[src/rtl/timer_dev_if.sv]
// Register bus between the system bridge and timer_dev, plus the irq line to cp0.
interface timer_dev_if;
  logic [1:0]  addr;
  logic        we;
  logic [31:0] din;
  logic [31:0] dout;
  logic        irq;

  modport master (output addr, we, din, input dout, irq);
  modport slave  (input addr, we, din, output dout, irq);
endinterface

[src/rtl/timer_dev.sv]
// 32-bit down-counting timer: one-shot (level irq) or auto-reload (pulse irq).
// Optional tick prescaler at addr 3 is compiled in with TIMER_PRESCALE_EN.
module timer_dev #(
  parameter int CNT_W = 32
) (
  input  logic        clk,
  input  logic        rst,
  timer_dev_if.slave  bus
);

  typedef enum logic [1:0] {S_IDLE, S_LOAD, S_CNT, S_INT} state_t;

  localparam logic [CNT_W-1:0] ONE = CNT_W'(1);

  state_t             r_state;
  logic               r_en;
  logic [1:0]         r_mode;
  logic               r_im;
  logic [CNT_W-1:0]   r_preset;
  logic [CNT_W-1:0]   r_count;
  logic               r_irq_flag;

  logic               w_auto;
  logic               w_tick;
  logic [31:0]        w_ps_rd;
  logic [31:0]        w_dout;

`ifdef TIMER_PRESCALE_EN
  logic [15:0]        r_pscale;
  logic [15:0]        r_pcnt;

  assign w_tick  = (r_pcnt == r_pscale);
  assign w_ps_rd = {16'd0, r_pscale};
`else
  assign w_tick  = 1'b1;
  assign w_ps_rd = 32'd0;
`endif

  // MODE 10/11 fall back to one-shot
  assign w_auto = (r_mode == 2'b01);

  always_ff @(posedge clk) begin
    if (!rst) begin
      r_state    <= S_IDLE;
      r_en       <= 1'b0;
      r_mode     <= 2'b00;
      r_im       <= 1'b0;
      r_preset   <= '0;
      r_count    <= '0;
      r_irq_flag <= 1'b0;
`ifdef TIMER_PRESCALE_EN
      r_pscale   <= '0;
      r_pcnt     <= '0;
`endif
    end else begin
      case (r_state)
        S_IDLE: if (r_en) r_state <= S_LOAD;
        S_LOAD: begin
          r_count <= r_preset;
          r_state <= S_CNT;
`ifdef TIMER_PRESCALE_EN
          r_pcnt  <= '0;
`endif
        end
        S_CNT: begin
          if (!r_en) begin
            r_state <= S_IDLE;
          end else begin
`ifdef TIMER_PRESCALE_EN
            r_pcnt <= w_tick ? 16'd0 : r_pcnt + 16'd1;
`endif
            if (w_tick) begin
              if (r_count == '0) begin
                r_state <= S_INT;
                if (!w_auto) r_irq_flag <= 1'b1;
              end else begin
                r_count <= r_count - ONE;
              end
            end
          end
        end
        S_INT: begin
          if (w_auto) begin
            r_state <= S_LOAD;
          end else begin
            r_en    <= 1'b0;
            r_state <= S_IDLE;
          end
        end
        default: r_state <= S_IDLE;
      endcase

      // CPU writes come last so they override same-edge FSM updates to EN and the flag
      if (bus.we) begin
        case (bus.addr)
          2'd0: begin
            r_en       <= bus.din[0];
            r_mode     <= bus.din[2:1];
            r_im       <= bus.din[3];
            r_irq_flag <= 1'b0;
          end
          2'd1: begin
            r_preset   <= bus.din[CNT_W-1:0];
            r_irq_flag <= 1'b0;
          end
`ifdef TIMER_PRESCALE_EN
          2'd3: r_pscale <= bus.din[15:0];
`endif
          default: ;
        endcase
      end
    end
  end

  always_comb begin
    w_dout = 32'd0;
    case (bus.addr)
      2'd0:    w_dout = {28'd0, r_im, r_mode, r_en};
      2'd1:    w_dout = 32'(r_preset);
      2'd2:    w_dout = 32'(r_count);
      default: w_dout = w_ps_rd;
    endcase
  end

  assign bus.dout = w_dout;
  assign bus.irq  = r_im & (w_auto ? (r_state == S_INT) : r_irq_flag);

endmodule

[src/flat_wrapper.sv]
// flat-port wrapper written by rule: the top's interface ports become plain ports
module timer_dev_flat 
#(
  parameter int CNT_W = 32
)
  (clk, rst, bus_addr, bus_we, bus_din, bus_dout, bus_irq);
  timer_dev_if bus_i ();
  input  logic clk;
  input  logic rst;
  input wire logic [$bits(bus_i.addr)-1:0] bus_addr;
  input wire logic [$bits(bus_i.we)-1:0] bus_we;
  input wire logic [$bits(bus_i.din)-1:0] bus_din;
  output wire logic [$bits(bus_i.dout)-1:0] bus_dout;
  output wire logic [$bits(bus_i.irq)-1:0] bus_irq;
  assign bus_i.addr = bus_addr;
  assign bus_i.we = bus_we;
  assign bus_i.din = bus_din;
  assign bus_dout = bus_i.dout;
  assign bus_irq = bus_i.irq;
  timer_dev #(.CNT_W(CNT_W)) u_core (.clk(clk), .rst(rst), .bus(bus_i));
endmodule
[config.mk]
export PLATFORM = ihp-sg13g2
export DESIGN_NAME = timer_dev_flat
export DESIGN_NICKNAME = d
export VERILOG_FILES = /design/src/rtl/timer_dev_if.sv /design/src/rtl/timer_dev.sv /design/src/flat_wrapper.sv
export SDC_FILE = /design/constraint.sdc
export NUM_CORES = 1
export LEC_CHECK = 0
export BUFFER_PORTS_ARGS = -buffer_cell sg13g2_buf_2
export CELL_PAD_IN_SITES_DETAIL_PLACEMENT = 1
export CELL_PAD_IN_SITES_GLOBAL_PLACEMENT = 1
export CORE_MARGIN = 17
export CORE_UTILIZATION = 30
export CTS_CLUSTER_DIAMETER = 30
export DETAILED_ROUTE_END_ITERATION = 7
export PLACE_DENSITY_LB_ADDON = 0.15
export SYNTH_ARGS = -nofsm -noshare
export SYNTH_HDL_FRONTEND = slang
export SYNTH_SLANG_ARGS = --single-unit
export TNS_END_PERCENT = 10
[constraint.sdc]
create_clock -name clk -period 3.1 [get_ports clk]
set_clock_uncertainty 0.15 [all_clocks]
set_input_delay 0.62 -clock clk [delete_from_list [all_inputs] [get_ports clk]]
set_output_delay 0.62 -clock clk [all_outputs]
set_load 0.03 [all_outputs]
* Word-level counts from Yosys, hierarchy flattened
Cells that the tools add are included.
Operators by class: equality and inequality tests 10, multipliers 0, magnitude comparators 0, multiplexer cells 20, shifts and indexed selects 0, div/mod/pow operators 0, $add $sub $neg 1, reductions and logical operators 9, bitwise gates (word level) 1
Operator list (count):
- $pmux W32 S3 | 1
- $mux W32 | 2
- $pmux W32 S2 | 1
- $logic_not A32 Y1 | 1
- $sub A32 B1 Y32 const B | 1
- $mux W1 | 12
- $pmux W2 S4 | 1
- $eq A2 B1 Y1 const B | 3
- $eq A2 B2 Y1 const B | 3
- $mux W2 | 3
- $reduce_and A2 Y1 | 3
- $logic_not A2 Y1 | 2
- $ne A2 B1 Y1 const B | 2
- $ne A3 B3 Y1 const B | 1
- $reduce_and A3 Y1 | 1
- $ne A2 B2 Y1 const B | 1
- $reduce_bool A2 Y1 | 1
- $reduce_or A2 Y1 | 1
- $and A1 B1 Y1 | 1
Word-level totals: memories kept 0, flip-flop bits (word level) 71, bits in latches 0, RAM bits 0, memory bits (read-only) 0, logic and storage cells 48

* Depth between registers and ports, before layout
Gate-level depths: netlist of the first run.
depth after elaboration 7, gate-level depth with buffers 9, gate-level depth less buffers 6

* Worst setup path before layout of the first run
OpenSTA, ideal clock, no wires.
path type input -> output, start input port bus_addr[0], end output port bus_dout[0], stages on the path 6, buffers on the path 3, arrival time 1393 ps, path slack 937 ps, cells stage by stage buf_1 nor2b_1 buf_1 buf_1 nand2_1 o21ai_1
On the way: word-level cells in the longest chain between the ends 2
RTL lines:
- start: declaration | line flat_wrapper.sv:10 | input wire logic [$bits(bus_i.addr)-1:0] bus_addr;
- $eq A2 B2 Y1 (tied with other cells) | line timer_dev.sv:117 | case (bus.addr)
- $pmux W32 S3 * | line timer_dev.sv:117
- end: declaration | line flat_wrapper.sv:13 | output wire logic [$bits(bus_i.dout)-1:0] bus_dout;
Every way passes the cells marked *; elsewhere a longest branch is shown, timed or not.

* Worst setup path in the final report of the first run
start input port bus_addr[1], end output port bus_dout[20]
The elaborated chain is that of the path after synthesis.

==> results of run 1 <==
-- flip-flops by register name (all words and copies together) (netlist names) --
register and flops:
u_core.r_state 2, u_core.r_mode 2, u_core.r_count 32, u_core.r_irq_flag 1, u_core.r_en 1, u_core.r_preset 32, u_core.r_im 1
-- worst register-to-register path, stage delays in order (launching register included) --
cell	delay [ns]
dfrbpq_1	0.23
nor4_2	0.30
and4_1	0.25
nand3_1	0.16
o21ai_1	0.47
buf_1	0.30
o21ai_1	0.11
a21oi_1	0.09
-- power by group through the flow --
stage,sequential [mW],combinational [mW],clock [mW]
floorplan,1.28,0.0811,0
CTS,1.27,0.130,1.14
global placement,1.28,0.126,0
detailed placement,1.28,0.129,0
finish,1.27,0.129,1.12
global route,1.27,0.146,1.18
-- routing by layer --
layer | wire length (um) | global-route usage
Metal2 | 10900 | 0.178
Metal3 | 8440 | 0.110
Metal5 | 0 | 0
Metal4 | 173 | 0.000116
-- layout by cell type, fill, tap and decap left out, types with 3 or more instances in the layout --
cell type and instances:
buf_1 49, a21o_1 3, inv_1 46, dfrbpq_1 71, a22oi_1 35, nor3_1 13
nor2_1 25, nand3_1 47, nand2b_1 17, a221oi_1 6, nand2_1 73, buf_2 74
buf_16 16, or2_1 6, nor2b_1 8, nor4_2 5, nand4_1 4, a21oi_1 75
and2_1 11, tiehi 71, nor4_1 6, mux2_1 3, o21ai_1 55
-- how the worst min path moves through the flow --
stage               depth (start not counted)            endpoint          startpoint  slack, ns
floorplan                                   2   u_core.r_irq_flag   u_core.r_irq_flag       0.12
CTS                                         2   u_core.r_irq_flag   u_core.r_irq_flag       0.15
global placement                            2   u_core.r_irq_flag   u_core.r_irq_flag       0.14
detailed placement                          2   u_core.r_irq_flag   u_core.r_irq_flag       0.14
global route                                2  u_core.r_count[17]  u_core.r_count[17]       0.18
finish                                      2   u_core.r_irq_flag   u_core.r_irq_flag       0.14
-- layout make-up --
cell class,instances,share of cell area
Timing Repair Buffer,124,0.107
Tie cell,71,0.0528
Clock buffer,17,0.0768
Sequential cell,71,0.356
Multi-Input combinational cell,401,0.380
Clock inverter,9,0.00502
Inverter,38,0.0218
-- metrics by stage --
step                      instance area (um^2)  power [mW]   util
after CTS                                 9760        2.54  0.381
after floorplan                           8340        1.36      -
final                                     9760        2.52  0.381
after detailed placement                  8960        1.41  0.350
after global routing                      9760        2.59  0.381
after global placement                    8960        1.41  0.350
-- logic make-up after synthesis --
group	count (synthesis)
other cells	1
flops	71
simple gates	224
buf+inv	86
mux	3
compound gates	174
==> results.py, run 1 <==
metrics = {
    "route": {
        "drt-wirelength-per-cell_um": 26.7,
        "antenna_left": 0,
        "first_iter_violations": 164,
        "drc": 0,
        "routed_wl_mm": 19.5,
        "vias": 4233,
        "routed_via_density": 5.79,
        "firstDrtPassIters": 4,
    },
    "placement": {
        "numPlacedInstances": 705,
        "hpwl_mm": 15.3,
        "gp_congestion": 0.478,
        "dp_slack_ns": 0.419,
        "portBuffers": 69,
    },
    "sta": {
        "fin_crit_sh": 0.851,
        "worst_pin_slew_ns": 0.516,
        "timing.fmax_mhz": 379,
        "drv_fanout": 1,
        "timing.final.ws_setup_ns": 0.461,
        "tns_ns": 0,
        "hold_viol": 0,
        "fin_crit_ns": 2.64,
        "finalSetupViolCount": 0,
        "hold_slack_ns": 0.141,
        "drv_slew": 0,
        "slew_headroom": 0.794,
        "rsz0062_at_grt": "no",
    },
    "worst_setup_path": {
        "crit_chain": "buf_2, buf_1, nor2b_1, buf_1, a22oi_1, inv_1, buf_2",
        "r2r_slack_ns": 0.93,
        "cp_slowest_cell": "nor2b_1",
        "crit_arrival_ns": 1.87,
        "cp.depth": 7,
        "path_max_fanout": 8,
        "critPathLaunch": "bus_addr[1]",
        "crit_required_ns": 2.33,
        "ff2ff_path_depth": 7,
        "worstSetupEndpoint": "bus_dout[20]",
        "crit_family": "buffers and inverters",
        "slowest_delay_ns": 0.45,
        "cp_num_buf_inv": 5,
        "critPathKind": "input pin to output port",
        "crit_path_start_kind": "input pin",
        "rr_startpoint": "u_core.r_count[7]",
        "r2r-end": "u_core.r_count[4]",
        "endpoint_kind": "output port",
    },
    "yosys": {
        "synth-xor-area-share": 0,
        "netlist_instances": 559,
        "syn_area_per_cell_um2": 14.0,
        "synth_top_cell_area_share": 0.444,
        "synth_seq_cells": 71,
        "synth_largest_area_cell": "dfrbpq_1",
        "synth-warning-count": 1,
        "yosysMostFrequentCell": "a21oi_1",
        "synth_area_um2": 7830,
        "synthSimpleGateAreaFrac": 0.252,
        "synth-main-ff-cell": "dfrbpq_1",
        "synth_comb_area_leader": "simple AND/OR/NAND/NOR gates",
        "synthTopCellsByArea": "dfrbpq_1 (44%), a21oi_1 (8.7%), nand2_1 (6.8%)",
        "synth.distinct_cells": 31,
        "yosysSeqAreaShare": 0.444,
        "synthMuxAreaShare": 0.00695,
        "synth_compound_area_frac": 0.215,
        "synth_common_cells": "a21oi_1 (75), nand2_1 (73), dfrbpq_1 (71), o21ai_1 (55), nand3_1 (47)",
    },
    "floorplanning": {
        "die_h_um": 196,
        "tapCellCount": 0,
        "fp-row-count": 42,
        "dieArea_um2": 38300,
        "initial_utilization": 0.306,
        "coreArea_um2": 25600,
        "die_w_um": 196,
        "ios": 70,
    },
    "final_layout": {
        "diodes": 0,
        "area_growth_syn_to_layout_pct": 24.6,
        "fin_nets": 761,
        "drive_above_1_share": 0.138,
        "n_fill_cell": 1906,
        "multi_input_area_um2": 3710,
        "layoutNonFillerInstCount": 731,
        "seq_area_um2": 3480,
    },
    "global_route": {
        "grt_pass1_vias": 4558,
        "overflow": 0,
        "antenna_found_initial": 0,
        "grt_first_pass_wirelength_mm": 30.9,
        "grt_usage": 0.0701,
        "grt_start_max_net_pins": 17,
    },
    "clock_network": {
        "tritoncts": "done",
        "ctsRootBufferMaster": "buf_8",
        "htreeDepth": 4,
        "post_cts_resize_count": 0,
        "postCtsSetupRepairBufs": 0,
        "path_clk_slew_ns": 0.03,
        "numCtsBuffers": 17,
        "cts.sink_count": 71,
        "cts_max_path_buffers": 2,
        "cts_hold_buf": 0,
        "insertion_delay_ns": 0.30,
    },
    "power": {
        "comb_power_share": 0.051,
        "sw_frac_of_total": 0.170,
        "pwr-share-seq": 0.505,
        "p_int_mw": 2.09,
        "p_clk_frac": 0.444,
        "leakagePower_nw": 969,
        "power.density_nw_per_um2": 258,
        "switchingPower_mw": 0.428,
        "vdd_drop_max_mv": 17.1,
    },
    "hold_path": {
        "hold_path.class": "register to register",
    },
    "status": {
        "status": "finished, violations left",
        "violations": "fanout limit",
    },
    "job": {
        "max-cap-violations": 0,
    },
}
Power figures use the tool's default switching activity.
==> inputs of run 2 (changes only) <==
--- a/config.mk
+++ b/config.mk
@@ -8,7 +8,7 @@
 export BUFFER_PORTS_ARGS = -buffer_cell sg13g2_buf_2
 export CELL_PAD_IN_SITES_DETAIL_PLACEMENT = 1
 export CELL_PAD_IN_SITES_GLOBAL_PLACEMENT = 1
-export CORE_MARGIN = 17
+export CORE_MARGIN = 25
 export CORE_UTILIZATION = 30
 export CTS_CLUSTER_DIAMETER = 30
 export DETAILED_ROUTE_END_ITERATION = 7
==> constraint.sdc (replaced) <==
create_clock -name clk -period 3.1 [get_ports clk]
set_clock_uncertainty 0.15 [all_clocks]
set_input_delay 0 -clock clk [delete_from_list [all_inputs] [get_ports clk]]
set_output_delay 0 -clock clk [all_outputs]
set_load 0.03 [all_outputs]
==> results.py, run 2 (synthesis results as in run 1) <==
metrics = {
    "status": {
        "status": "finished, violations left",
        "violations": "fanout limit",
    },
    "floorplanning": {
        "fp-row-count": 42,
        "die_h_um": 212,
        "ios": 70,
        "coreArea_um2": 25500,
        "tapCellCount": 0,
        "die_w_um": 212,
        "initial_utilization": 0.307,
        "dieArea_um2": 44800,
    },
    "global_route": {
        "antenna_found_initial": 0,
        "grt_start_max_net_pins": 17,
        "grt_first_pass_wirelength_mm": 32.6,
        "overflow": 0,
        "grt_pass1_vias": 4894,
        "grt_usage": 0.0626,
    },
    "clock_network": {
        "tritoncts": "done",
        "numCtsBuffers": 17,
        "path_clk_slew_ns": 0.03,
        "cts_max_path_buffers": 2,
        "insertion_delay_ns": 0.30,
        "htreeDepth": 4,
        "ctsRootBufferMaster": "buf_8",
        "cts.sink_count": 71,
        "post_cts_resize_count": 0,
    },
    "hold_path": {
        "min_path_cells": 4,
        "hold_path.class": "input pin to register",
    },
    "worst_setup_path": {
        "endpoint_kind": "register",
        "crit_chain": "nor4_2, and4_1, nand3_1, o21ai_1, buf_1, buf_1, o21ai_1, a21oi_1",
        "path_max_fanout": 8,
        "cp_slowest_cell": "o21ai_1",
        "crit_arrival_ns": 2.17,
        "ff2ff_path_depth": 8,
        "crit_required_ns": 3.12,
        "critPathKind": "register to register",
        "slowest_delay_ns": 0.38,
        "crit_path_start_kind": "register",
    },
    "route": {
        "drc": 0,
        "routed_via_density": 5.69,
        "drt-wirelength-per-cell_um": 26.2,
        "routed_wl_mm": 20.5,
        "first_iter_violations": 125,
        "vias": 4460,
        "firstDrtPassIters": 4,
        "antenna_left": 0,
    },
    "placement": {
        "numPlacedInstances": 704,
        "hpwl_mm": 15.8,
        "gp_congestion": 0.486,
        "portBuffers": 69,
        "place_area_um2": 8940,
    },
    "power": {
        "power.density_nw_per_um2": 240,
        "leakagePower_nw": 927,
        "vdd_drop_max_mv": 9.24,
    },
    "final_layout": {
        "multi_input_area_um2": 3710,
        "reg.largest.list": "u_core.r_count (32), u_core.r_preset (32)",
        "final_core_util": 0.416,
        "area_growth_syn_to_layout_pct": 35.6,
        "seq_area_um2": 3480,
        "fin_nets": 814,
        "diodes": 0,
        "n_fill_cell": 1833,
        "final_common_cell": "a21oi_1",
        "drive_above_1_share": 0.122,
        "layoutNonFillerInstCount": 784,
        "final_area_um2": 10600,
        "final_cell_mix": "a21oi_1 (75), nand2_1 (73), dfrbpq_1 (71), tiehi (71), buf_2 (70)",
    },
    "sta": {
        "fin_crit_ns": 2.15,
        "timing.fmax_mhz": 465,
        "fin_crit_sh": 0.694,
        "drv_slew": 0,
        "rsz0062_at_grt": "no",
        "hold_viol": 0,
        "finalSetupViolCount": 0,
        "tns_ns": 0,
        "worst_pin_slew_ns": 0.449,
        "drv_fanout": 1,
        "slew_headroom": 0.821,
    },
    "job": {
        "max-cap-violations": 0,
    },
}
run 2: cell count changes in the layout (fill, tap and decap cells not counted):
cell	previous run	this run
buf_1	49	53
buf_2	74	70
buf_4	1	0
dlygate4sd3_1	0	54
run 2: stage by stage:
stage | setup slack (ns) | total power, mW | hold WS, ns
after floorplan | 1.50 | 1.36 | -0.0442
after global placement | 1.05 | 1.41 | 0.0265
after detailed placement | 0.907 | 1.41 | 0.0301
after CTS | 0.900 | 2.57 | 0.0802
after global routing | 0.746 | 2.63 | 0.0963
final | 0.950 | 2.55 | 0.102
run 2: path summary, 6_finish.rpt:
kind	start	endpoint	slack, ns
hold reg to reg	u_core.r_irq_flag	u_core.r_irq_flag	0.16
hold / removal	bus_din[15]	u_core.r_preset[15]	0.10
setup reg to reg	u_core.r_count[0]	u_core.r_count[11]	0.95
setup / recovery	u_core.r_count[0]	u_core.r_count[11]	0.95
run 2: per-layer routing:
layer,vias up,wire length (um),GRT usage,share of wire
Metal1,2376,-,-,-
Metal2,2042,11600,0.156,0.56
Metal3,42,8740,0.0999,0.43
Metal4,0,255,0.000195,0.012
Metal5,-,0,0,0
run 2: power breakdown:
part / total (mW) / internal [mW] / switching [mW]
Clock: 1.12 / 0.780 / 0.335
Combinational: 0.162 / 0.0732 / 0.0890
Sequential: 1.27 / 1.26 / 0.00953
Total: 2.55 / 2.11 / 0.433
run 2: critical path: cells and delay by family (launching register included):
family	cells	cell delay, ns
DFF	1	0.22
AOI/OAI and AO/OA	3	0.57
buffers and inverters	2	0.42
and+or+nand+nor	3	0.66
run 2: cell type report:
class | count | share of cell area
multi-input combinational | 401 | 0.350
sequential | 71 | 0.328
clock buffer | 17 | 0.0706
inverter | 38 | 0.0200
timing repair buffer | 177 | 0.179
tie | 71 | 0.0485
clock inverter | 9 | 0.00461
run 2: what timing repair did:
action | CTS | global route
hold buffers | 54 | 0
endpoints found under the hold margin | 47 | 0
setup buffers | 0 | 0
setup endpoints to repair | 0 | 0
==> inputs of run 3 (changes only) <==
==> constraint.sdc (replaced) <==
create_clock -name clk -period 2.2 [get_ports clk]
set_clock_uncertainty 0.15 [all_clocks]
set_input_delay 0 -clock clk [delete_from_list [all_inputs] [get_ports clk]]
set_output_delay 0 -clock clk [all_outputs]
set_load 0.03 [all_outputs]
==> results.py, run 3 (synthesis results as in run 1) <==
metrics = {
    "sta": {
        "fin_crit_ns": 1.93,
        "worst_pin_slew_ns": 0.484,
        "fin_crit_sh": 0.875,
        "drv_fanout": 1,
        "rsz0062_at_grt": "no",
        "finalSetupViolCount": 0,
        "slew_headroom": 0.807,
        "timing.fmax_mhz": 519,
        "tns_ns": 0,
        "hold_viol": 0,
        "drv_slew": 0,
        "timing.final.ws_setup_ns": 0.275,
    },
    "route": {
        "firstDrtPassIters": 7,
        "routed_wl_mm": 20.6,
        "drc": 0,
        "drt-wirelength-per-cell_um": 26.0,
        "antenna_left": 0,
        "vias": 4483,
        "routed_via_density": 5.65,
        "first_iter_violations": 161,
    },
    "job": {
        "max-cap-violations": 0,
    },
    "clock_network": {
        "numCtsBuffers": 17,
        "htreeDepth": 4,
        "insertion_delay_ns": 0.30,
        "ctsRootBufferMaster": "buf_8",
        "cts.sink_count": 71,
        "tritoncts": "done",
        "path_clk_slew_ns": 0.03,
        "cts_max_path_buffers": 2,
        "post_cts_resize_count": 0,
    },
    "worst_setup_path": {
        "crit_required_ns": 2.22,
        "crit_arrival_ns": 1.95,
        "cp_slowest_cell": "nor4_1",
        "crit_path_start_kind": "register",
        "slowest_delay_ns": 0.28,
        "critPathKind": "register to register",
        "r2r_slack_ns": 0.27,
        "path_max_fanout": 6,
        "endpoint_kind": "register",
        "crit_chain": "nor4_1, and4_1, nand3_1, o21ai_1, buf_1, buf_1, o21ai_1, a21oi_1",
    },
    "final_layout": {
        "final_core_util": 0.418,
        "reg.largest.list": "u_core.r_count (32), u_core.r_preset (32)",
        "final_cell_mix": "a21oi_1 (75), nand2_1 (73), buf_2 (71), dfrbpq_1 (71), tiehi (71)",
        "fin_nets": 824,
        "final_common_cell": "a21oi_1",
        "final_area_um2": 10700,
        "area_growth_syn_to_layout_pct": 36.3,
        "diodes": 0,
        "drive_above_1_share": 0.122,
    },
    "hold_path": {
        "hold_path.class": "input pin to register",
    },
    "status": {
        "status": "finished, violations left",
        "violations": "fanout limit",
    },
    "floorplanning": {
        "dieArea_um2": 44800,
        "ios": 70,
        "initial_utilization": 0.307,
        "tapCellCount": 0,
        "die_h_um": 212,
        "fp-row-count": 42,
        "die_w_um": 212,
        "coreArea_um2": 25500,
    },
    "global_route": {
        "overflow": 0,
        "grt_pass1_vias": 4980,
        "grt_first_pass_wirelength_mm": 32.7,
        "antenna_found_initial": 0,
        "grt_usage": 0.0635,
        "grt_start_max_net_pins": 17,
    },
    "placement": {
        "place_area_um2": 9030,
        "dp_slack_ns": 0.283,
        "hpwl_mm": 16.1,
        "gp_congestion": 0.486,
        "portBuffers": 69,
    },
    "power": {
        "power.density_nw_per_um2": 337,
        "leakagePower_nw": 921,
        "vdd_drop_max_mv": 7.15,
    },
}
[run 3: critical path, delay by kind of cell, from the launching register on]
family | cells | cell delay, ns
buffers and inverters | 2 | 0.39
AO/OA/AOI/OAI | 3 | 0.38
AND/OR/NAND/NOR | 3 | 0.67
flip-flops | 1 | 0.21
[run 3: worst paths after layout]
path	from	to	cells after the start
setup / recovery	u_core.r_count[6]	u_core.r_count[7]	8
hold / removal	bus_din[16]	u_core.r_preset[16]	4
setup reg to reg	u_core.r_count[6]	u_core.r_count[7]	8
hold reg to reg	u_core.r_preset[3]	u_core.r_preset[3]	2
[run 3: area by class of cell]
| type | instances | area [um^2] |
|---|---|---|
| clock inverter | 9 | 49.0 |
| sequential | 71 | 3480 |
| multi-input combinational | 401 | 3710 |
| fill | 1842 | 14900 |
| clock buffer | 17 | 749 |
| timing repair buffer | 187 | 1960 |
| tie | 71 | 515 |
| inverter | 38 | 212 |
[run 3: layer usage]
metal	routed length [um]	GRT usage
Metal3	8680	0.0970
Metal2	11600	0.164
Metal4	307	0.000489
Metal5	0	0
[run 3: per-stage QoR]
step | hold slack (ns) | power, mW | instances
final | 0.102 | 3.60 | 794
after CTS | 0.0757 | 3.63 | 794
after global placement | 0.0258 | 1.99 | 716
after detailed placement | 0.0309 | 1.99 | 716
after global routing | 0.0913 | 3.71 | 794
after floorplan | -0.0442 | 1.92 | 629
[run 3: power by group]
group / internal [mW] / switching (mW) / total (mW)
registers: 1.78 / 0.0134 / 1.79
clock network: 1.10 / 0.475 / 1.58
logic: 0.104 / 0.126 / 0.230
[run 3: repair_timing]
action,in CTS,in global routing
setup buffers,0,0
hold endpoints to repair,53,0
hold buffers,52,0
